<file path="src/rtl/tpu_pkg.sv">
// Shared TPU datapath definitions: default element width / matrix size,
// loader FSM state encoding and the skewed drain length helper.
package tpu_pkg;

  localparam int BITS_AB_DEFAULT = 8;
  localparam int DIM_DEFAULT     = 8;

  typedef enum logic [1:0] {
    IDLE,
    FILL,
    DRAIN,
    DONE
  } loader_state_t;

  // A DIM-wide skewed array needs 2*DIM-1 shifts to empty completely.
  function automatic int drain_cycles(input int dim);
    return 2 * dim - 1;
  endfunction

endpackage

</file>
<file path="src/rtl/mema_loader_if.sv">
// Stream-in handshake and memA write/shift bus of the memA loader.
// In_last is present only when MEMA_LOADER_LAST_CHECK_EN is defined.
interface mema_loader_if
  import tpu_pkg::*;
#(
  parameter int BITS_AB = BITS_AB_DEFAULT,
  parameter int DIM     = DIM_DEFAULT
) ();

  logic                       in_valid;
  logic                       in_ready;
  logic signed [BITS_AB-1:0]  in_data;
`ifdef MEMA_LOADER_LAST_CHECK_EN
  logic                       in_last;
`endif
  logic                       WrEn;
  logic [$clog2(DIM)-1:0]     Arow;
  logic signed [BITS_AB-1:0]  Ain [DIM];
  logic                       en;

`ifdef MEMA_LOADER_LAST_CHECK_EN
  modport master (
    input  in_valid, in_data, in_last,
    output in_ready, WrEn, Arow, Ain, en
  );

  modport slave (
    output in_valid, in_data, in_last,
    input  in_ready, WrEn, Arow, Ain, en
  );
`else
  modport master (
    input  in_valid, in_data,
    output in_ready, WrEn, Arow, Ain, en
  );

  modport slave (
    output in_valid, in_data,
    input  in_ready, WrEn, Arow, Ain, en
  );
`endif

endinterface

</file>
<file path="src/rtl/mema_loader_row_assembler.sv">
// Collects DIM accepted elements into row_buf and publishes each completed
// row through its own output register with a one-cycle row_done pulse.
module row_assembler
  import tpu_pkg::*;
#(
  parameter int BITS_AB = BITS_AB_DEFAULT,
  parameter int DIM     = DIM_DEFAULT
) (
  input  logic                      clk,
  input  logic                      rst,
  input  logic                      clear,
  input  logic                      accept,
  input  logic signed [BITS_AB-1:0] data,
  output logic                      row_last,
  output logic                      row_done,
  output logic signed [BITS_AB-1:0] row_out [DIM]
);

  localparam int CW = $clog2(DIM);
  localparam logic [CW-1:0] LAST_COL = CW'(DIM - 1);

  logic [CW-1:0]             col_cnt;
  logic signed [BITS_AB-1:0] row_buf [DIM];

  assign row_last = accept && (col_cnt == LAST_COL);

  // The final element bypasses row_buf so the row is published one cycle
  // after its last accept while row_buf is already refilling.
  always_ff @(posedge clk) begin
    if (rst) begin
      col_cnt  <= '0;
      row_done <= 1'b0;
      for (int i = 0; i < DIM; i++) begin
        row_buf[i] <= '0;
        row_out[i] <= '0;
      end
    end else begin
      row_done <= 1'b0;
      if (clear) begin
        col_cnt <= '0;
      end else if (accept) begin
        row_buf[col_cnt] <= data;
        if (row_last) begin
          col_cnt  <= '0;
          row_done <= 1'b1;
          for (int i = 0; i < DIM; i++) begin
            row_out[i] <= (i == DIM - 1) ? data : row_buf[i];
          end
        end else begin
          col_cnt <= col_cnt + 1'b1;
        end
      end
    end
  end

endmodule

</file>
<file path="src/rtl/mema_loader.sv">
// memA front-end loader: assembles a row-major A stream into rows, writes
// them into memA, then runs the skewed drain. Optional MEMA_LOADER_LAST_CHECK_EN
// adds in_last framing check with a sticky err flag.
module mema_loader
  import tpu_pkg::*;
#(
  parameter int BITS_AB = BITS_AB_DEFAULT,
  parameter int DIM     = DIM_DEFAULT
) (
  input  logic         clk,
  input  logic         rst,
  input  logic         start,
  input  logic         stall,
  output logic         busy,
  output logic         done,
`ifdef MEMA_LOADER_LAST_CHECK_EN
  output logic         err,
`endif
  mema_loader_if.master bus
);

  localparam int RW = $clog2(DIM);
  localparam int DW = $clog2(2 * DIM);
  localparam logic [RW-1:0] LAST_ROW   = RW'(DIM - 1);
  localparam logic [DW-1:0] LAST_DRAIN = DW'(drain_cycles(DIM) - 1);

  loader_state_t             state, state_next;
  logic [RW-1:0]             row_cnt;
  logic [DW-1:0]             drain_cnt;
  logic                      settle;
  logic                      accept;
  logic                      load_start;
  logic                      row_last;
  logic                      row_done;
  logic                      en_c;
  logic signed [BITS_AB-1:0] row_out [DIM];

  assign bus.in_ready = (state == FILL);
  assign busy         = (state != IDLE);
  assign accept       = bus.in_valid && bus.in_ready;
  assign load_start   = (state == IDLE) && start;
  assign bus.WrEn     = row_done;
  assign bus.Ain      = row_out;
  assign bus.en       = en_c;

  row_assembler #(
    .BITS_AB (BITS_AB),
    .DIM     (DIM)
  ) u_row (
    .clk      (clk),
    .rst      (rst),
    .clear    (load_start),
    .accept   (accept),
    .data     (bus.in_data),
    .row_last (row_last),
    .row_done (row_done),
    .row_out  (row_out)
  );

  always_comb begin
    state_next = state;
    en_c       = 1'b0;
    done       = 1'b0;
    case (state)
      IDLE: begin
        if (start) state_next = FILL;
      end
      FILL: begin
        if (row_last && (row_cnt == LAST_ROW)) state_next = DRAIN;
      end
      DRAIN: begin
        // The first DRAIN cycle overlaps the last row write, so memA must not shift yet.
        en_c = !settle && !stall;
        if (en_c && (drain_cnt == LAST_DRAIN)) state_next = DONE;
      end
      DONE: begin
        done       = 1'b1;
        state_next = IDLE;
      end
      default: state_next = IDLE;
    endcase
  end

  always_ff @(posedge clk) begin
    if (rst) begin
      state     <= IDLE;
      row_cnt   <= '0;
      drain_cnt <= '0;
      settle    <= 1'b0;
      bus.Arow  <= '0;
    end else begin
      state  <= state_next;
      settle <= (state == FILL) && (state_next == DRAIN);
      if (load_start) begin
        row_cnt <= '0;
      end else if (row_last) begin
        bus.Arow <= row_cnt;
        row_cnt  <= (row_cnt == LAST_ROW) ? '0 : row_cnt + 1'b1;
      end
      if (state == IDLE) begin
        drain_cnt <= '0;
      end else if (en_c) begin
        drain_cnt <= drain_cnt + 1'b1;
      end
    end
  end

`ifdef MEMA_LOADER_LAST_CHECK_EN
  logic final_elem;

  assign final_elem = row_last && (row_cnt == LAST_ROW);

  // in_last must be asserted on exactly the DIM*DIM-th accepted element.
  always_ff @(posedge clk) begin
    if (rst) begin
      err <= 1'b0;
    end else if (load_start) begin
      err <= 1'b0;
    end else if (accept && (bus.in_last != final_elem)) begin
      err <= 1'b1;
    end
  end
`endif

endmodule

</file>
<file path="src/flat_wrapper.sv">
// flat-port wrapper written by rule: the top's interface ports become plain ports
module mema_loader_flat import tpu_pkg::*;
#(
  parameter int BITS_AB = BITS_AB_DEFAULT,
  parameter int DIM     = DIM_DEFAULT
)
  (clk, rst, start, stall, busy, done, bus_in_valid, bus_in_data, bus_in_ready, bus_WrEn, bus_Arow, bus_Ain, bus_en);
  mema_loader_if #(.BITS_AB(BITS_AB), .DIM(DIM)) bus_i ();
  input  logic clk;
  input  logic rst;
  input  logic start;
  input  logic stall;
  output logic busy;
  output logic done;
  input wire logic [$bits(bus_i.in_valid)-1:0] bus_in_valid;
  input wire logic [$bits(bus_i.in_data)-1:0] bus_in_data;
  output wire logic [$bits(bus_i.in_ready)-1:0] bus_in_ready;
  output wire logic [$bits(bus_i.WrEn)-1:0] bus_WrEn;
  output wire logic [$bits(bus_i.Arow)-1:0] bus_Arow;
  output wire logic [$bits(bus_i.Ain)-1:0] bus_Ain;
  output wire logic [$bits(bus_i.en)-1:0] bus_en;
  assign bus_i.in_valid = bus_in_valid;
  assign bus_i.in_data = bus_in_data;
  assign bus_in_ready = bus_i.in_ready;
  assign bus_WrEn = bus_i.WrEn;
  assign bus_Arow = bus_i.Arow;
  assign bus_Ain = {>>{bus_i.Ain}};
  assign bus_en = bus_i.en;
  mema_loader #(.BITS_AB(BITS_AB), .DIM(DIM)) u_core (.clk(clk), .rst(rst), .start(start), .stall(stall), .busy(busy), .done(done), .bus(bus_i));
endmodule
</file>
<file path="config.mk">
export PLATFORM = asap7
export DESIGN_NAME = mema_loader_flat
export DESIGN_NICKNAME = d
export VERILOG_FILES = /design/src/rtl/tpu_pkg.sv /design/src/rtl/mema_loader_if.sv /design/src/rtl/mema_loader_row_assembler.sv /design/src/rtl/mema_loader.sv /design/src/flat_wrapper.sv
export SDC_FILE = /design/constraint.sdc
export NUM_CORES = 1
export LEC_CHECK = 0
export BUFFER_PORTS_ARGS = -buffer_cell BUFx4_ASAP7_75t_R
export CORE_ASPECT_RATIO = 0.7
export CORE_UTILIZATION = 58
export CORNER = WC
export CTS_CLUSTER_DIAMETER = 8
export DETAILED_ROUTE_END_ITERATION = 10
export GPL_TIMING_DRIVEN = 0
export PLACE_DENSITY = 0.86
export SLEW_MARGIN = 5
export SYNTH_ARGS = -nofsm -noshare
export SYNTH_HDL_FRONTEND = slang
export SYNTH_SLANG_ARGS = --single-unit
</file>
<file path="constraint.sdc">
# times in ps, capacitances in fF
create_clock -name clk -period 450 [get_ports clk]
set_input_delay 45 -clock clk [delete_from_list [all_inputs] [get_ports clk]]
set_output_delay 45 -clock clk [all_outputs]
set_load 2 [all_outputs]
</file>
<file path="asap7_excerpts/config.mk">
# From asap7/config.mk (excerpt)
# A value set with ?= is a default, which the design's own settings replace.
export DONT_USE_CELLS          = *x1p*_ASAP7* *xp*_ASAP7*
export DONT_USE_CELLS          += SDF* ICG*
export IO_PLACER_H             ?= M4
export IO_PLACER_V             ?= M5
export MIN_ROUTING_LAYER       ?= M2
export MIN_CLK_ROUTING_LAYER   ?= M4
export MAX_ROUTING_LAYER       ?= M7
</file>
<file path="asap7_excerpts/tech.lef">
# From asap7/lef/asap7_tech_1x_201209.lef (excerpt)
LAYER M1
  TYPE ROUTING ;
  DIRECTION VERTICAL ;
  PITCH 0.036 ;
  WIDTH 0.018 ;
END M1
LAYER M2
  TYPE ROUTING ;
  DIRECTION HORIZONTAL ;
  WIDTH 0.018 ;
  PITCH 0.045 0.036 ;
END M2
LAYER M3
  TYPE ROUTING ;
  DIRECTION VERTICAL ;
  PITCH 0.036 ;
  WIDTH 0.018 ;
END M3
LAYER M4
  TYPE ROUTING ;
  DIRECTION HORIZONTAL ;
  PITCH 0.048 ;
  WIDTH 0.024 ;
END M4
LAYER M5
  TYPE ROUTING ;
  DIRECTION VERTICAL ;
  PITCH 0.048 ;
  WIDTH 0.024 ;
END M5
LAYER M6
  TYPE ROUTING ;
  DIRECTION HORIZONTAL ;
  PITCH 0.064 ;
  WIDTH 0.032 ;
END M6
LAYER M7
  TYPE ROUTING ;
  DIRECTION VERTICAL ;
  PITCH 0.064 ;
  WIDTH 0.032 ;
  TYPE ROUTING ;
  DIRECTION VERTICAL ;
END M7
# From asap7/lef/asap7sc7p5t_28_R_1x_220121a.lef (excerpt)
SITE asap7sc7p5t
  CLASS CORE ;
  SIZE 0.054 BY 0.270 ;
END asap7sc7p5t
</file>
<file path="asap7_excerpts/setRC.tcl">
# From asap7/setRC.tcl (excerpt)
# Resistance in kohm and capacitance in fF, per um of wire. Final timing uses extracted values instead.
set_layer_rc -layer M2 -resistance 4.62311E-02 -capacitance 1.84542E-01
set_layer_rc -layer M3 -resistance 3.63251E-02 -capacitance 1.53955E-01
set_layer_rc -layer M4 -resistance 2.03083E-02 -capacitance 1.89434E-01
set_layer_rc -layer M5 -resistance 1.93005E-02 -capacitance 1.71593E-01
set_layer_rc -layer M6 -resistance 1.18619E-02 -capacitance 1.76146E-01
set_layer_rc -layer M7 -resistance 1.25311E-02 -capacitance 1.47030E-01
set_wire_rc -signal -resistance 3.23151E-02 -capacitance 1.73323E-01
set_wire_rc -clock -resistance 5.13971E-02 -capacitance 1.44549E-01
</file>
<file path="asap7_excerpts/cells.lib">
/* Excerpt of the cell library that the flow read, with its values unchanged. It holds, for a
   selection of cell families, the type with the most instances after synthesis of run 1. Some cells
   of the worst setup path after layout of run 1 are included. Some of that path's arcs have their
   delay table, in full. Of an arc's conditions, only those that set its delay on the path are kept.
   Units and nominal conditions, the same in each file, are given once. Other cells, attributes and
   tables are omitted. */
/* asap7/lib/NLDM/asap7sc7p5t_AO_RVT_SS_nldm_211120.lib.gz */
library (asap7sc7p5t_AO_RVT_SS_nldm_211120) {
  delay_model : table_lookup;
  capacitive_load_unit (1,ff);
  leakage_power_unit : "1pW";
  time_unit : "1ps";
  voltage_unit : "1V";
  input_threshold_pct_fall : 50;
  input_threshold_pct_rise : 50;
  nom_temperature : 100;
  nom_voltage : 0.63;
  output_threshold_pct_fall : 50;
  output_threshold_pct_rise : 50;
  slew_lower_threshold_pct_fall : 10;
  slew_lower_threshold_pct_rise : 10;
  slew_upper_threshold_pct_fall : 90;
  slew_upper_threshold_pct_rise : 90;
  operating_conditions (PVT_0P63V_100C) {
    process : 1;
    temperature : 100;
    voltage : 0.63;
  }
  cell (AO21x1_ASAP7_75t_R) {
    area : 0.08748;
    leakage_power () {
      value : 1595.57;
    }
    pin (Y) {
      direction : output;
      function : "(A1 * A2) + (B)";
      max_capacitance : 46.08;
    }
    pin (A1) {
      direction : input;
      capacitance : 0.514506;
      rise_capacitance : 0.514506;
      fall_capacitance : 0.50706;
    }
    pin (A2) {
      direction : input;
      capacitance : 0.528252;
      rise_capacitance : 0.528014;
      fall_capacitance : 0.528252;
    }
    pin (B) {
      direction : input;
      capacitance : 0.529141;
      rise_capacitance : 0.525341;
      fall_capacitance : 0.529141;
    }
  }
}
/* asap7/lib/NLDM/asap7sc7p5t_INVBUF_RVT_SS_nldm_220122.lib.gz */
library (asap7sc7p5t_INVBUF_RVT_SS_nldm_211120) {
  cell (INVx1_ASAP7_75t_R) {
    area : 0.04374;
    leakage_power () {
      value : 707.158;
    }
    pin (Y) {
      direction : output;
      function : "!A";
      max_capacitance : 46.08;
    }
    pin (A) {
      direction : input;
      capacitance : 0.578766;
      rise_capacitance : 0.578766;
      fall_capacitance : 0.578112;
    }
  }
}
/* asap7/lib/NLDM/asap7sc7p5t_OA_RVT_SS_nldm_211120.lib.gz */
library (asap7sc7p5t_OA_RVT_SS_nldm_211120) {
  lu_table_template (delay_template_7x7_x1) {
    variable_1 : input_net_transition;
    variable_2 : total_output_net_capacitance;
  }
  cell (OA211x2_ASAP7_75t_R) {
    area : 0.11664;
    pin (Y) {
      direction : output;
      function : "(A1 * B * C) + (A2 * B * C)";
      max_capacitance : 92.16;
      timing () {
        related_pin : "C";
        timing_sense : positive_unate;
        timing_type : combinational;
        when : "(A1 * A2 * B)";
        cell_fall (delay_template_7x7_x1) {
          index_1 ("5, 10, 20, 40, 80, 160, 320");
          index_2 ("1.44, 2.88, 5.76, 11.52, 23.04, 46.08, 92.16");
          values ( \
            "55.3076, 61.622, 71.4805, 87.7391, 116.997, 173.55, 285.534", \
            "56.8892, 63.1709, 73.0247, 89.2667, 118.586, 175.052, 287.016", \
            "60.2558, 66.5479, 76.3532, 92.6877, 122.004, 178.452, 290.452", \
            "67.6786, 73.9354, 83.786, 100.105, 129.462, 185.945, 297.911", \
            "82.7357, 88.9136, 98.7675, 115.105, 144.441, 200.895, 312.886", \
            "109.168, 115.834, 126.065, 142.508, 171.878, 228.248, 340.224", \
            "146.833, 154.321, 165.662, 183.218, 213.314, 269.73, 381.673" \
          );
        }
      }
    }
    pin (A1) {
      direction : input;
      capacitance : 0.452518;
      rise_capacitance : 0.450054;
      fall_capacitance : 0.452518;
    }
    pin (A2) {
      direction : input;
      capacitance : 0.481403;
      rise_capacitance : 0.481403;
      fall_capacitance : 0.480953;
    }
    pin (B) {
      direction : input;
      capacitance : 0.364942;
      rise_capacitance : 0.364942;
      fall_capacitance : 0.359935;
    }
    pin (C) {
      direction : input;
      capacitance : 0.375156;
      rise_capacitance : 0.375156;
      fall_capacitance : 0.368269;
    }
  }
}
/* asap7/lib/NLDM/asap7sc7p5t_SEQ_RVT_SS_nldm_220123.lib */
library (asap7sc7p5t_SEQ_RVT_SS_nldm_220123) {
  cell (DFFHQNx1_ASAP7_75t_R) {
    area : 0.2916;
    leakage_power () {
      value : 3148.24;
    }
    pin (QN) {
      direction : output;
      function : "IQN";
      max_capacitance : 46.08;
    }
    pin (CLK) {
      direction : input;
      capacitance : 0.446638;
      rise_capacitance : 0.446567;
      fall_capacitance : 0.446638;
    }
    pin (D) {
      direction : input;
      capacitance : 0.524726;
      rise_capacitance : 0.524726;
      fall_capacitance : 0.518657;
    }
    ff (IQN,IQNN) {
      clocked_on : "CLK";
      next_state : "!D";
    }
  }
}
/* asap7/lib/NLDM/asap7sc7p5t_SIMPLE_RVT_SS_nldm_211120.lib.gz */
library (asap7sc7p5t_SIMPLE_RVT_SS_nldm_211120) {
  lu_table_template (delay_template_7x7_x1) {
    variable_1 : input_net_transition;
    variable_2 : total_output_net_capacitance;
  }
  cell (NOR2x1_ASAP7_75t_R) {
    area : 0.08748;
    leakage_power () {
      value : 1352.53;
    }
    pin (Y) {
      direction : output;
      function : "(!A * !B)";
      max_capacitance : 46.08;
    }
    pin (A) {
      direction : input;
      capacitance : 0.940205;
      rise_capacitance : 0.913092;
      fall_capacitance : 0.940205;
    }
    pin (B) {
      direction : input;
      capacitance : 0.955654;
      rise_capacitance : 0.955654;
      fall_capacitance : 0.953931;
    }
  }
  cell (OR4x1_ASAP7_75t_R) {
    area : 0.10206;
    pin (Y) {
      direction : output;
      function : "(A) + (B) + (C) + (D)";
      max_capacitance : 46.08;
      timing () {
        related_pin : "D";
        timing_sense : positive_unate;
        timing_type : combinational;
        cell_fall (delay_template_7x7_x1) {
          index_1 ("5, 10, 20, 40, 80, 160, 320");
          index_2 ("0.72, 1.44, 2.88, 5.76, 11.52, 23.04, 46.08");
          values ( \
            "56.8821, 63.1783, 73.3117, 90.016, 119.582, 175.923, 287.422", \
            "57.9101, 64.2198, 74.318, 91.0416, 120.609, 176.954, 288.462", \
            "59.705, 66.0229, 76.118, 92.8381, 122.403, 178.752, 290.258", \
            "62.8918, 69.2171, 79.3043, 96.0238, 125.631, 181.93, 293.455", \
            "68.3739, 74.7798, 84.9038, 101.72, 131.353, 187.615, 299.114", \
            "75.2236, 81.9544, 92.5313, 109.861, 140.027, 196.596, 308.073", \
            "85.4376, 92.6479, 103.887, 121.816, 152.666, 209.758, 321.758" \
          );
        }
      }
    }
    pin (A) {
      direction : input;
      capacitance : 0.553988;
      rise_capacitance : 0.553988;
      fall_capacitance : 0.55117;
    }
    pin (B) {
      direction : input;
      capacitance : 0.50988;
      rise_capacitance : 0.503481;
      fall_capacitance : 0.50988;
    }
    pin (C) {
      direction : input;
      capacitance : 0.505853;
      rise_capacitance : 0.497947;
      fall_capacitance : 0.505853;
    }
    pin (D) {
      direction : input;
      capacitance : 0.524946;
      rise_capacitance : 0.515291;
      fall_capacitance : 0.524946;
    }
  }
}
</file>
## Word level (Yosys, flattened, before mapping)

Memories as Yosys holds them, arrays and structs flattened. A register that Yosys moved wholly into a read port is not among the register bits.
Index checks and enable logic that the tools add are counted.

| storage, ports and cells | value |
|---|---|
| register bits after elaboration | 25 |
| RAM bits | 64 |
| input bits | 13 |
| output and inout port bits | 72 |
| logic and storage cells | 56 |
| memories | 1 |

| cells by class | value |
|---|---|
| add/sub/neg operators | 3 |
| equal/unequal tests | 7 |
| mux-type cells | 18 |
| bitwise operators | 2 |
| reductions and logical operators | 17 |

Memories:

| name | depth | bits a word | read ports | clocked after memory_dff | wr ports | RTL line | RTL |
|---|---|---|---|---|---|---|---|
| u_core.u_row.row_buf | 8 | 8 | 7 | 7 | 8 | mema_loader_row_assembler.sv:23 | `logic signed [BITS_AB-1:0] row_buf [DIM];` |

Operator list:

| operator | number |
|---|---|
| 1-bit 2-to-1 mux | 10 |
| 3-bit 2-to-1 mux | 3 |
| 8-bit 2-to-1 mux | 1 |
| 2-bit one-hot mux with 4 select lines | 1 |
| 8-bit OR reduction | 1 |
| 1-bit logical AND | 7 |
| 3-bit by 1-bit adder with 3-bit output, second input constant | 2 |
| 2-bit equality test, second input constant | 3 |
| 3-bit equality test, second input constant | 2 |
| 2-bit 2-to-1 mux | 3 |
| 4-bit by 1-bit adder with 4-bit output, second input constant | 1 |
| 4-bit equality test, second input constant | 1 |
| 2-bit OR reduction | 2 |
| 3-bit AND reduction | 1 |
| 3-bit OR reduction | 1 |
| 2-bit by 1-bit equality test with 1-bit output, second input constant | 1 |
| 1-bit zero test | 2 |
| 2-bit zero test | 1 |
| 1-bit inverter | 2 |
| 2-bit AND reduction | 1 |
| 2-bit nonzero test | 1 |

## Longest topological paths before layout

Gate-level depths: netlist of run 1.

| depth | value |
|---|---|
| depth after elaboration | 8 |
| mapped depth | 7 |
| depth with buffers taken out | 4 |

## Hierarchy

Synthesis of run 1 repeated with hierarchy kept, for this count alone.

| second synthesis, totals | value |
|---|---|
| cells, all modules | 630 |
| area, all modules | 82.829 um^2 |

By module, submodules not included:

| module | instances | cells each | area each (um^2) | sequential area each (um^2) |
|---|---|---|---|---|
| row_assembler | 1 | 559 | 73.644 | 36.158 |
| mema_loader | 1 | 71 | 9.185 | 3.791 |

## Least setup slack after synthesis of run 1

OpenSTA, ideal clock, no wires.

| timing path | value |
|---|---|
| path type | reg2reg |
| start | register u_core.u_row.col_cnt[0] |
| end | register u_core.state[0] |
| library setup time | 8.2 ps |
| arrival time | 399.5 ps |
| required time | 441.8 ps |
| slack | 42.2 ps |
| stages on the path, launching flop included | 7 |
| buffers on the path | 2 |
| period minus slack after synthesis | 407.8 ps |
| cells stage by stage | DFFHQNx1 -> BUFx3 -> OR3x1 -> OR4x1 -> OR4x1 -> OA211x2 -> BUFx3 |

| on the way | value |
|---|---|
| longest elaborated chain between the ends | 5 |

RTL lines:

| item | RTL line | RTL |
|---|---|---|
| start: declaration | mema_loader_row_assembler.sv:22 | `logic [CW-1:0] col_cnt;` |
| start signal: assignment | mema_loader_row_assembler.sv:50 | `col_cnt <= col_cnt + 1'b1;` |
| 3-bit equality test | mema_loader_row_assembler.sv:25 | `assign row_last = accept && (col_cnt == LAST_COL);` |
| 1-bit logical AND | mema_loader_row_assembler.sv:25 |  |
| 1-bit logical AND | mema_loader.sv:69 | `if (row_last && (row_cnt == LAST_ROW)) state_next = DRAIN;` |
| 2-bit 2-to-1 mux | mema_loader.sv:69 |  |
| 2-bit one-hot mux with 4 select lines | mema_loader.sv:64 | `case (state)` |
| end signal: assignment | mema_loader.sv:92 | `state <= state_next;` |
| end: declaration | mema_loader.sv:27 | `loader_state_t state, state_next;` |

Every way passes these cells.
A chain may end at the register's enable or synchronous reset.

## Worst setup path in the final report of run 1

Ends and elaborated chain as after synthesis.

## The excerpt's cells in the synthesized netlist of run 1

Cells by type:

| cell | number | total area (um^2) |
|---|---|---|
| DFFHQNx1 | 137 | 39.949 |
| AO21x1 | 114 | 9.973 |
| INVx1 | 107 | 4.680 |
| NOR2x1 | 39 | 3.412 |
| OA211x2 | 25 | 2.916 |
| OR4x1 | 3 | 0.306 |
| types not in the excerpt (16) | 199 | 19.698 |
| total | 624 | 80.934 |

## Cell delays on the worst setup path of the routed design of run 1

Loads are pin plus wire capacitance. Wire resistance can move a delay away from a plain table lookup.

| launch | value |
|---|---|
| path type | reg2reg |
| clock arrival at the launching flip-flop | 126.8 ps |

Arc by arc:

| cell | arc | transitions | input wire delay (ps) | input slew (ps) | fanout | load (fF) | cell delay (ps) |
|---|---|---|---|---|---|---|---|
| DFFHQNx1 | CLK -> QN | rise -> fall | 0.0 | 21.8 | 1 | 0.65 | 74.2 |
| BUFx3 | A -> Y | fall -> fall | 0.0 | 29.0 | 8 | 6.40 | 43.1 |
| OR3x1 | B -> Y | fall -> fall | 0.6 | 29.5 | 1 | 0.61 | 46.9 |
| OR4x1 | D -> Y | fall -> fall | 0.0 | 18.4 | 7 | 4.98 | 87.5 |
| OR4x1 | D -> Y | fall -> fall | 1.0 | 68.0 | 3 | 2.74 | 82.1 |
| OA211x2 | C -> Y | fall -> fall | 0.2 | 44.2 | 1 | 1.03 | 67.4 |
| BUFx3 | A -> Y | fall -> fall | 0.1 | 21.9 | 1 | 0.75 | 29.1 |

| at the end point | value |
|---|---|
| arrival time | 559.2 ps |
| required time | 567.1 ps |
| slack | 7.9 ps |

==> summary.md, run 1 <==
| Metric | Value |
|---|---|
| Setup CP Type | `reg2reg` |
| # port buffers | `83` |
| Post CTS Setup Buffer Count | `0` |
| Area Growth Syn to Fin | `21.0%` |
| Detailed Place HPWL | `1.15 mm` |
| Setup violations, final | `0` |
| M2 GRT Util | `0.253` |
| Fin Clk Skew | `9.30 ps` |
| Wire per inst | `1.93 um` |
| Final worst path period share | `0.983` |
| Share of layout cells above drive strength 1 | `0.318` |
| M4 Routed Length | `195 um` |
| Reg2reg setup slack | `8 ps` |
| Die W | `16.1 um` |
| Syn Nets | `637` |
| Cell leakage power | `1490 nW` |
| Mapped Cells | `624` |
| Slew at the pin with the worst max-slew slack | `116 ps` |
| Post-route ant nets | `0` |
| Fmax achieved | `2.26 GHz` |
| Drt pass-1 iters | `4` |
| Crit path required time | `567 ps` |
| H-tree depth | `4` |
| Endpoint, Worst Hold | `u_core.u_row.row_buf[6][4]` |
| Max-Cap Viols | `0` |
| Core ar. | `136 um^2` |
| ANT cells | `0` |
| Crit-path cells | `BUFx3 -> OR3x1 -> OR4x1 -> OR4x1 -> OA211x2 -> BUFx3` |
| Mapped Area | `80.9 um^2` |
| Critical path peak fanout | `8` |
| DR vias | `5701` |
| CP startpoint kind | `register` |
| Critical R2R Capture | `u_core.state[0]` |
| Max Slew Vio Count | `0` |
| GPL Wtd Cong | `0.565` |
| Final wirelength | `1.58 mm` |
| First-pass GRT wire length | `2.59 mm` |
| Die Y | `11.9 um` |
| Layout net count | `750` |
| Crit path DAT | `559 ps` |
| Sequential area share after synthesis | `0.494` |
| Total global-route track usage | `0.107` |
| Busiest grt layer | `M2` |
| RSZ-0062 raised after global routing | `false` |
| Slowest CP cell | `OR4x1` |
| Worst r2r path cells | `6` |
| Clock latency on the worst-skew pair | `127 ps` |
| Maximum VDD drop | `2.65 mV` |
| HP Class | `in2reg` |
| Die Area | `192 um^2` |
| Vias per Instance | `6.94` |
| Largest net degree at the start of global routing | `17` |
| Clock-pin slew on the worst setup and hold paths | `22 ps` |
| Pwr Density | `6250 nW/um^2` |
| I/O pin cnt | `85` |
| Slew margin rel. | `0.636` |
| Starting Density | `0.593` |
| DRT iter0 DRCs | `73` |
| Min-delay src | `bus_in_data[4]` |
| Synthesized area per cell | `0.130 um^2` |
| Yosys warns | `1` |
| DRC Markers | `0` |
| Min Tclk post-route | `442 ps` |
| Worst Hold Slack | `4.16 ps` |
| M4 global-route usage | `0.0399` |
| Worst Hold Depth | `3` |
| Crit. End Element | `register` |
| Pwr Total | `0.612 mW` |
| DR WL M3 | `705 um` |
| Dpl cell area | `91.5 um^2` |
| Routed M2 length | `626 um` |
| RR Startpoint | `u_core.u_row.col_cnt[0]` |
| Final hold viol count | `0` |
| Maximum root-to-sink buffer count | `2` |
| Grt ovf | `0` |
| TritonCTS clock tree | `built` |
| Netlist cell types | `22` |
| FP Rows | `36` |
| Cell area after layout | `97.9 um^2` |
| Routing usage on M3 | `0.196` |
| Cts bufs inserted | `17` |
| Vias in the first global route | `5393` |
| Root Driver | `BUFx4` |
| Status | `finished clean` |
| Total clock sinks | `137` |
| Max incr delay on CP | `87 ps` |
| Synthesis-stage register bit count | `137` |
critical path, delay by kind of cell (launching register included):
family	cells	cell delay [ps]
and+or+nand+nor	3	216
buffers and inverters	2	72
DFF	1	74
AOI/OAI and AO/OA	1	67
cell type report:
cell class / instances / area (um^2)
buffer: 40 / 3.08
clock buffer: 28 / 5.23
clock inverter: 3 / 0.219
fill: 669 / 38.5
inverter: 107 / 4.69
multi-input combinational: 339 / 33.3
sequential: 137 / 39.9
tap: 72 / 2.10
timing repair buffer: 95 / 9.35
state kept, by name, indices dropped and copies added (netlist names):
| name | flops |
|---|---|
| u_core.u_row.row_out | 15 |
| u_core.u_row.col_cnt | 3 |
| u_core.bus.Arow | 3 |
| u_core.state | 2 |
| u_core.settle | 1 |
| u_core.u_row.row_buf | 56 |
| u_core.row_cnt | 3 |
| bus_Ain | 49 |
| u_core.u_row.row_done | 1 |
| u_core.drain_cnt | 4 |
Yosys cell counts (all sizes together):
cell,count,share of area
AOI21,56,0.081
AND3,37,0.040
BUF,41,0.039
NAND2,9,0.0097
AND4,2,0.0025
OA21,27,0.034
AND2,12,0.013
OR4,3,0.0038
AO21,114,0.12
OR3,3,0.0032
OA211,25,0.036
OAI21,1,0.0014
INV,107,0.058
OR2,1,0.0011
AND5,3,0.0065
OR5,3,0.0043
XOR2,1,0.0020
XNOR2,3,0.0059
NOR2,39,0.042
DFFHQN,137,0.49
repair_timing:
item                       CTS  global route
resized for setup            2             0
hold endpoints to repair    57             4
setup endpoints to repair   12            10
hold buffers                 9             3
power breakdown:
part	internal, mW	total (mW)	switching (mW)
combinational	0.0129	0.0307	0.0168
clock	0.187	0.294	0.107
sequential	0.286	0.287	0.000818
cells by family after synthesis:
| family | Yosys count | share of synthesized area |
|---|---|---|
| AOI/OAI and AO/OA | 223 | 0.275 |
| buffers and inverters | 148 | 0.0967 |
| DFF | 137 | 0.494 |
| and+or+nand+nor | 112 | 0.126 |
| xor gates and xnor gates | 4 | 0.00793 |
cell usage in the layout, fill, tap and decap left out:
master / instances
OR5x1: 3
BUFx4: 84
NOR2x1: 39
DFFHQNx1: 137
BUFx10: 20
BUFx3: 11
XOR2x2: 1
AND4x1: 2
NAND2x1: 9
OR4x1: 3
OAI21x1: 1
OA21x2: 27
INVx2: 1
AND3x1: 37
AND5x2: 2
INVx3: 3
BUFx24: 1
AND2x2: 12
BUFx4f: 4
XNOR2x2: 3
AOI21x1: 56
BUFx2: 43
INVx1: 106
OR3x1: 3
OA211x2: 25
OR2x2: 1
AND5x1: 1
AO21x1: 114
worst max path at each step:
stage / from / end / slack [ps] / cells after the start
2_1_floorplan: u_core.u_row.col_cnt[0] / u_core.state[0] / 42 / 6
3_3_place_gp: u_core.state[0] / u_core.u_row.row_out[3] / -22 / 6
3_5_place_dp: u_core.state[0] / u_core.u_row.row_out[6] / -27 / 6
4_1_cts: u_core.state[0] / u_core.u_row.row_out[6] / 3 / 6
5_1_grt: u_core.u_row.col_cnt[1] / bus_Ain[8] / 0.3 / 6
6_report: u_core.u_row.col_cnt[0] / u_core.state[0] / 8 / 6
through the flow:
step           setup slack (ps)   util  cells  setup TNS (ps)
4_1_cts                    3.43  0.717    819               0
2_1_floorplan              42.2      -    624               0
5_1_grt                   0.293  0.718    821               0
3_5_place_dp              -27.2  0.671    779            -260
6_report                   7.87  0.718    821               0
3_3_place_gp              -22.0  0.671    779            -214
metal layers:
layer	vias to the layer above	share of wire
M1	2276	-
M2	2948	0.40
M3	408	0.45
M4	69	0.12
M5	0	0.036
M6	0	0
M7	-	0
Note: power is estimated with default switching activity, not from simulation.
==> run 2: changes to the inputs <==
--- a/config.mk
+++ b/config.mk
@@ -5,6 +5,7 @@
 export SDC_FILE = /design/constraint.sdc
 export NUM_CORES = 1
 export LEC_CHECK = 0
+export ABC_AREA = 1
 export BUFFER_PORTS_ARGS = -buffer_cell BUFx4_ASAP7_75t_R
 export CORE_ASPECT_RATIO = 0.7
 export CORE_UTILIZATION = 58
@@ -12,7 +13,7 @@
 export CTS_CLUSTER_DIAMETER = 8
 export DETAILED_ROUTE_END_ITERATION = 10
 export GPL_TIMING_DRIVEN = 0
-export PLACE_DENSITY = 0.86
+export PLACE_DENSITY = 0.85
 export SLEW_MARGIN = 5
 export SYNTH_ARGS = -nofsm -noshare
 export SYNTH_HDL_FRONTEND = slang
==> run 2 against run 1 <==
Against the previous run:
- die area increased by 1.6%
- core utilization fell by 0.47 points
- sequential share of layout area shrank 0.20 points
- register-to-register slack better by 30 ps
- area after synthesis is 1.9% higher
- total power decreased by 0.17%
- non-clock buffer count is 4 lower
- largest cell class unchanged
- wire length shrank 5.3%
- sequential power hardly changed
- critical path depth shrank 1
==> summary.md, run 2 <==
| Metric | Value |
|---|---|
| Max reg flops | `56 (unchanged)` |
| Util after Layout | `0.713 (-0.00470)` |
| Yosys warns | `1 (unchanged)` |
| TritonCTS clock tree | `built` |
| Crit. End Element | `primary output` |
| Top cells by count, synth | `137 x DFFHQNx1, 123 x INVx1, 107 x AO21x1` |
| Mapped Area | `82.4 um^2 (+1.9%)` |
| GPL Wtd Cong | `0.553 (-2.2%)` |
| Slew margin rel. | `0.675 (+0.0389)` |
| Post-route ant nets | `0 (unchanged)` |
| Area Growth Syn to Fin | `19.4%` |
| Die Y | `12.0 um (+0.77%)` |
| DR vias | `5466 (-4.1%)` |
| Share of layout cells above drive strength 1 | `0.246 (-0.0715)` |
| Synthesis-stage register bit count | `137 (unchanged)` |
| Crit-path cells | `INVx2 -> NOR2x1 -> NAND2x2 -> INVx2 -> BUFx4` |
| Netlist cell types | `23 (+4.5%)` |
| Fin Clk Skew | `7.72 ps (-1.58 ps)` |
| First-pass GRT wire length | `2.46 mm (-5.0%)` |
| Synthesized area per cell | `0.132 um^2 (+1.9%)` |
| Async S/R FF share, synth | `0 (unchanged)` |
| H-tree depth | `4 (unchanged)` |
| Maximum root-to-sink buffer count | `2 (unchanged)` |
| Count leader, synth | `DFFHQNx1` |
| Final hold viol count | `0 (unchanged)` |
| Critical path peak fanout | `5 (-3)` |
| Final wirelength | `1.50 mm (-5.3%)` |
| CP startpoint kind | `register` |
| Pwr Density | `6200 nW/um^2 (-0.66%)` |
| Root Driver | `BUFx4` |
| Maximum VDD drop | `2.16 mV (-18%)` |
| Largest family of logic cells by synthesized area | `compound AO/OA/AOI/OAI gates` |
| Worst r2r path cells | `7 (+1)` |
| HP Class | `in2reg` |
| Multi-input gate area | `33.5 um^2 (+0.44%)` |
| Critical R2R Capture | `bus_Ain[33]` |
| Setup ws final | `19.2 ps (+11.3 ps)` |
| Crit path DAT | `386 ps (-173 ps)` |
| Layout Cells excl Fill | `811 (-1.2%)` |
| Final worst path period share | `0.957 (-0.0251)` |
| Vias in the first global route | `5263 (-2.4%)` |
| Grt ovf | `0 (unchanged)` |
| Wire per inst | `1.85 um (-4.1%)` |
| Cts bufs inserted | `17 (unchanged)` |
| Setup violations, final | `0 (unchanged)` |
| Syn Nets | `637 (unchanged)` |
| Max Slew Vio Count | `0 (unchanged)` |
| Commonest cells after routing, fill and taps aside | `137 x DFFHQNx1, 123 x INVx1, 107 x AO21x1, 76 x AOI21x1, 76 x BUFx4` |
| Total global-route track usage | `0.0969 (-0.00961)` |
| Layout net count | `742 (-1.1%)` |
| Most frequent CP cell | `INVx2` |
| I/O pin cnt | `85 (unchanged)` |
| Synth area leaders | `DFFHQNx1 48%, AO21x1 11%, AOI21x1 11%` |
| XOR/XNOR Fraction of Synth Area | `0.00389 (-0.00404)` |
| Area share of fa/ha/maj cells after synthesis | `0 (unchanged)` |
| Setup CP Type | `reg2out` |
| Largest net degree at the start of global routing | `17 (unchanged)` |
| Commonest non-fill, non-tap cell in the layout | `DFFHQNx1` |
| Fill count | `659 (-1.5%)` |
| Total clock sinks | `137 (unchanged)` |
| Clock latency on the worst-skew pair | `122 ps (-4 ps)` |
| Area share of the largest cell type after synthesis | `0.485 (-0.00899)` |
| Beginning of the critical path | `u_core.state[0]` |
| DRT iter0 DRCs | `78 (+6.8%)` |
| Die Area | `195 um^2 (+1.6%)` |
| RR Startpoint | `u_core.state[1]` |
| RSZ-0062 raised after global routing | `false` |
| Slowest CP cell | `DFFHQNx1` |
| Dpl cell area | `92.2 um^2 (+0.75%)` |
| Drt pass-1 iters | `3 (-1)` |
| Sequential area share after synthesis | `0.485 (-0.00899)` |
| FP Rows | `36 (unchanged)` |
| Synth Flop Type | `DFFHQNx1` |
| Fmax achieved | `2.32 GHz (+2.6%)` |
| Max-Cap Viols | `0 (unchanged)` |
| Clock-pin slew on the worst setup and hold paths | `21 ps (about the same)` |
| Status | `finished clean` |
| Dpl cells | `771 (-1.0%)` |
| Core ar. | `138 um^2 (+1.2%)` |
| Pwr Total | `0.611 mW (-0.17%)` |
| Worst Hold Depth | `3 (unchanged)` |
| Simple logic cell fraction of the synthesized area | `0.139 (+0.0126)` |
| Slew at the pin with the worst max-slew slack | `104 ps (-12.4 ps)` |
| Largest Register | `u_core.u_row.row_buf` |
| Cell leakage power | `1450 nW (-2.5%)` |
| Min Tclk post-route | `431 ps (-11.3 ps)` |
| Detailed Place HPWL | `1.11 mm (-2.8%)` |
| DRC Markers | `0 (unchanged)` |
| FF+latch area | `39.9 um^2 (unchanged)` |
| Fin Setup TNS | `0 ps (unchanged)` |
| Mapped Cells | `624 (unchanged)` |
| ANT cells | `0 (unchanged)` |
| Compound-gate portion of the synthesized area | `0.263 (-0.0128)` |
| Cell area after layout | `98.4 um^2 (+0.49%)` |
| Crit path to | `bus_en` |
| Vias per Instance | `6.74 (-2.9%)` |
| Most area-hungry cell type in the Yosys netlist | `DFFHQNx1` |
| Reg2reg setup slack | `38 ps (+30 ps)` |
| Crit path required time | `405 ps (-162 ps)` |
| Die W | `16.2 um (+0.81%)` |
| Max incr delay on CP | `88 ps (about the same)` |
| Setup slack at placement | `40.7 ps (+67.9 ps)` |
| # port buffers | `75 (-9.6%)` |
| Worst Hold Slack | `3.56 ps (-0.605 ps)` |
| Starting Density | `0.597 (+0.00411)` |
[run 2: cell count changes in the layout (fill, tap and decap cells not counted), moves of 6 or more]
| cell | delta |
|---|---|
| NAND3x1 | +25 |
| AO21x1 | -7 |
| AND2x2 | -6 |
| OAI21x1 | +24 |
| INVx1 | +17 |
| AND3x1 | -6 |
| BUFx4 | -8 |
| OA21x2 | -24 |
| NOR2x1 | -20 |
| AOI21x1 | +20 |
| OA211x2 | -25 |
[run 2: worst min-delay path by stage]
stage                     slack [ps]                       start                    endpoint
after floorplan                   64                       start             u_core.state[0]
after global placement            75  u_core.u_row.row_buf[4][0]  u_core.u_row.row_buf[4][0]
after detailed placement          76  u_core.u_row.row_buf[4][4]  u_core.u_row.row_buf[4][4]
after CTS                          2                         rst             u_core.state[1]
after global routing             0.5                         rst             u_core.state[1]
final                              4                         rst       u_core.u_row.row_done
[run 2: cell families after synthesis]
logic type,Yosys count
AO/OA/AOI/OAI,212
XOR/XNOR,2
buffers and inverters,171
flip-flops,137
AND/OR/NAND/NOR,102
[run 2: final cells by class]
type / instances / area share
sequential: 137 / 0.406
inverter: 126 / 0.0564
timing repair buffer: 86 / 0.0859
buffer: 45 / 0.0357
multi-input combinational: 316 / 0.340
clock buffer: 26 / 0.0521
clock inverter: 3 / 0.00252
tap: 72 / 0.0213
[run 2: what timing repair did]
item | 4_1_cts | 5_1_grt
endpoints found under the hold margin | 29 | 0
endpoints found under the setup margin | 1 | 0
hold buffers | 9 | 0
resized for setup | 1 | 0
setup buffers | 2 | 0
[run 2: routing by layer]
layer | up-vias | part of all wire | routed length, um | track usage
M5 | 0 | 0.034 | 51 | 0.0301
M7 | - | 0 | 0 | 0
M3 | 321 | 0.48 | 715 | 0.187
M2 | 2890 | 0.39 | 590 | 0.223
M4 | 64 | 0.096 | 144 | 0.0352
M6 | 0 | 0 | 0 | 0
M1 | 2191 | - | - | -
[run 2: power by group]
group	internal (mW)	switching [mW]	leakage (nW)
logic	0.0117	0.0191	995
registers	0.286	0.000606	344
clock network	0.186	0.105	109
[run 2: worst max-delay path, delay by kind of cell (launching register included)]
kind	cells	cell delay, ps
flops	1	88
buf+inv	3	99
simple gates	2	76
==> run 3: changes to the inputs <==
--- a/config.mk
+++ b/config.mk
@@ -8,12 +8,14 @@
 export ABC_AREA = 1
 export BUFFER_PORTS_ARGS = -buffer_cell BUFx4_ASAP7_75t_R
 export CORE_ASPECT_RATIO = 0.7
-export CORE_UTILIZATION = 58
+export CORE_UTILIZATION = 60
 export CORNER = WC
 export CTS_CLUSTER_DIAMETER = 8
 export DETAILED_ROUTE_END_ITERATION = 10
+export GPL_ROUTABILITY_DRIVEN = 0
 export GPL_TIMING_DRIVEN = 0
-export PLACE_DENSITY = 0.85
+export PLACE_DENSITY = 0.88
+export REMOVE_ABC_BUFFERS = 1
 export SLEW_MARGIN = 5
 export SYNTH_ARGS = -nofsm -noshare
 export SYNTH_HDL_FRONTEND = slang
==> constraint.sdc (replaced) <==
# times in ps, capacitances in fF
create_clock -name clk -period 530 [get_ports clk]
set_input_delay 53 -clock clk [delete_from_list [all_inputs] [get_ports clk]]
set_output_delay 53 -clock clk [all_outputs]
set_load 2 [all_outputs]
==> run 3 against run 2 <==
Against the previous run:
- first-iteration DRC count is 58% higher
- non-clock buffer count down 32
- clock skew is essentially flat
- flip-flop and latch count stayed put
- wire length fell by 6.5%
- sequential share of layout area is 0.27 points higher
- critical path type is now reg2reg
- largest power group unchanged
==> summary.md, run 3 (synthesis gave the netlist of run 2 again) <==
| Metric | Value |
|---|---|
| Worst Hold Depth | `4 (+1)` |
| Root Driver | `BUFx4` |
| Status | `finished clean` |
| Layout net count | `710 (-4.3%)` |
| Vias in the first global route | `4971 (-5.5%)` |
| Largest Register | `u_core.u_row.row_buf` |
| WP depth | `6 (+1)` |
| Max Slew Vio Count | `0 (unchanged)` |
| CP Buf/Inv Count | `3 (unchanged)` |
| Hold-fix buffers at CTS | `9 (unchanged)` |
| Share of layout cells above drive strength 1 | `0.214 (-0.0322)` |
| Routed M2 length | `543 um (-8.0%)` |
| Total global-route track usage | `0.0940 (-0.00292)` |
| Slowest CP cell | `DFFHQNx1` |
| Fin Clk Skew | `7.67 ps (-0.0496 ps)` |
| Post-route ant nets | `0 (unchanged)` |
| Grt ovf | `0 (unchanged)` |
| Max incr delay on CP | `117 ps (+29 ps)` |
| Area Growth Syn to Fin | `18.6%` |
| Largest net degree at the start of global routing | `81 (+64)` |
| Commonest cells after routing, fill and taps aside | `137 x DFFHQNx1, 123 x INVx1, 107 x AO21x1, 85 x BUFx4, 76 x AOI21x1` |
| Die Y | `11.8 um (-1.4%)` |
| Core ar. | `135 um^2 (-1.9%)` |
| TritonCTS clock tree | `built` |
| Crit. End Element | `register` |
| Pwr Density | `5650 nW/um^2 (-9.0%)` |
| Crit path required time | `641 ps (+236 ps)` |
| FP Rows | `36 (unchanged)` |
| Slew margin rel. | `0.0974 (-0.578)` |
| Setup CP Type | `reg2reg` |
| Clock-pin slew on the worst setup and hold paths | `22 ps (about the same)` |
| Crit-path cells | `NAND3x2 -> NOR2x2 -> BUFx12 -> INVx5 -> BUFx16f -> AOI21x1` |
| Max reg flops | `56 (unchanged)` |
| Cell leakage power | `1460 nW (+0.54%)` |
| DRT iter0 DRCs | `123 (+58%)` |
| Drt pass-1 iters | `3 (unchanged)` |
| Die Area | `189 um^2 (-2.9%)` |
| Final hold viol count | `0 (unchanged)` |
| Starting Density | `0.609 (+0.0116)` |
| Max-Cap Viols | `0 (unchanged)` |
| Worst r2r path cells | `6 (-1)` |
| Detailed Place HPWL | `984 um (-12%)` |
| Maximum root-to-sink buffer count | `2 (unchanged)` |
| Cell area after layout | `97.8 um^2 (-0.65%)` |
| Commonest non-fill, non-tap cell in the layout | `DFFHQNx1` |
| DR vias | `5278 (-3.4%)` |
| Slew at the pin with the worst max-slew slack | `289 ps (+185 ps)` |
| Crit path DAT | `626 ps (+240 ps)` |
| Maximum VDD drop | `2.25 mV (+4.0%)` |
| Cts bufs inserted | `17 (unchanged)` |
| DR WL M3 | `660 um (-7.7%)` |
| H-tree depth | `4 (unchanged)` |
| Total clock sinks | `137 (unchanged)` |
| HP Class | `in2reg` |
| Vias per Instance | `6.75 (+0.14%)` |
| Wire per inst | `1.79 um (-3.0%)` |
| ANT cells | `0 (unchanged)` |
| Min Tclk post-route | `515 ps` |
| DRC Markers | `0 (unchanged)` |
| CP delay by family, top | `buffers and inverters` |
| CP startpoint kind | `register` |
| First-pass GRT wire length | `2.30 mm (-6.7%)` |
| Final wirelength | `1.40 mm (-6.5%)` |
| Setup violations, final | `0 (unchanged)` |
| Post CTS Setup Buffer Count | `0 (-2)` |
| # port buffers | `84 (+12%)` |
| Fmax achieved | `1.94 GHz` |
| Worst Hold Slack | `7.15 ps (+3.59 ps)` |
| Setup ws final | `14.9 ps (-4.22 ps)` |
| Dpl cell area | `90.5 um^2 (-1.8%)` |
| Cts repair resizes | `0 (-1)` |
| Setup slack at placement | `-24.1 ps (-64.8 ps)` |
| Final worst path period share | `0.972` |
| Die W | `16.0 um (-1.5%)` |
| I/O pin cnt | `85 (unchanged)` |
| RSZ-0062 raised after global routing | `false` |
| M4 Routed Length | `149 um (+3.5%)` |
| Clock latency on the worst-skew pair | `123 ps (about the same)` |
| Critical path peak fanout | `36 (+31)` |
==> run 3: per-stage QoR <==
step | util | setup TNS, ps | power (mW) | std cells
final | 0.722 | 0 | 0.552 | 782
after global routing | 0.722 | 0 | 0.563 | 782
after CTS | 0.720 | 0 | 0.553 | 780
after detailed placement | 0.669 | -413 | 0.277 | 739
after global placement | 0.662 | -16027 | 0.277 | 735
after floorplan | - | -7993 | 0.268 | 579
==> run 3: area by class of cell <==
class                      count  area [um^2]
sequential                   137         39.9
tap                           72         2.10
inverter                     126         5.60
clock buffer                  27         5.90
multi-input combinational    316         33.4
clock inverter                 5        0.394
fill                         641         37.6
timing repair buffer          99         10.4
==> run 3: worst register-to-register path, stage delays in order, from the launching register on <==
cell	delay (ps)
DFFHQNx1	117
NAND3x2	71
NOR2x2	74
BUFx12	73
INVx5	60
BUFx16f	67
AOI21x1	41
==> run 3: worst paths after layout <==
| kind | start | endpoint | slack, ps |
|---|---|---|---|
| setup / recovery | u_core.state[1] | bus_Ain[47] | 15 |
| hold / removal | stall | u_core.drain_cnt[3] | 7 |
| setup reg to reg | u_core.state[1] | bus_Ain[47] | 15 |
| hold reg to reg | u_core.u_row.row_buf[6][6] | u_core.u_row.row_buf[6][6] | 76 |
==> run 3: report_power, final <==
group / switching (mW) / internal, mW / total, mW
sequential: 0.000844 / 0.243 / 0.244
clock: 0.0958 / 0.186 / 0.282
combinational: 0.0153 / 0.0101 / 0.0263
total: 0.112 / 0.439 / 0.552
==> run 3: routing by layer <==
layer  global-route usage  part of all wire  up-vias
M2                  0.210              0.39     2795
M5                 0.0294             0.035        0
M4                 0.0403              0.11       56
M6                      0                 0        0
M3                  0.181              0.47      297
M1                      -                 -     2130
M7                      0                 0        -
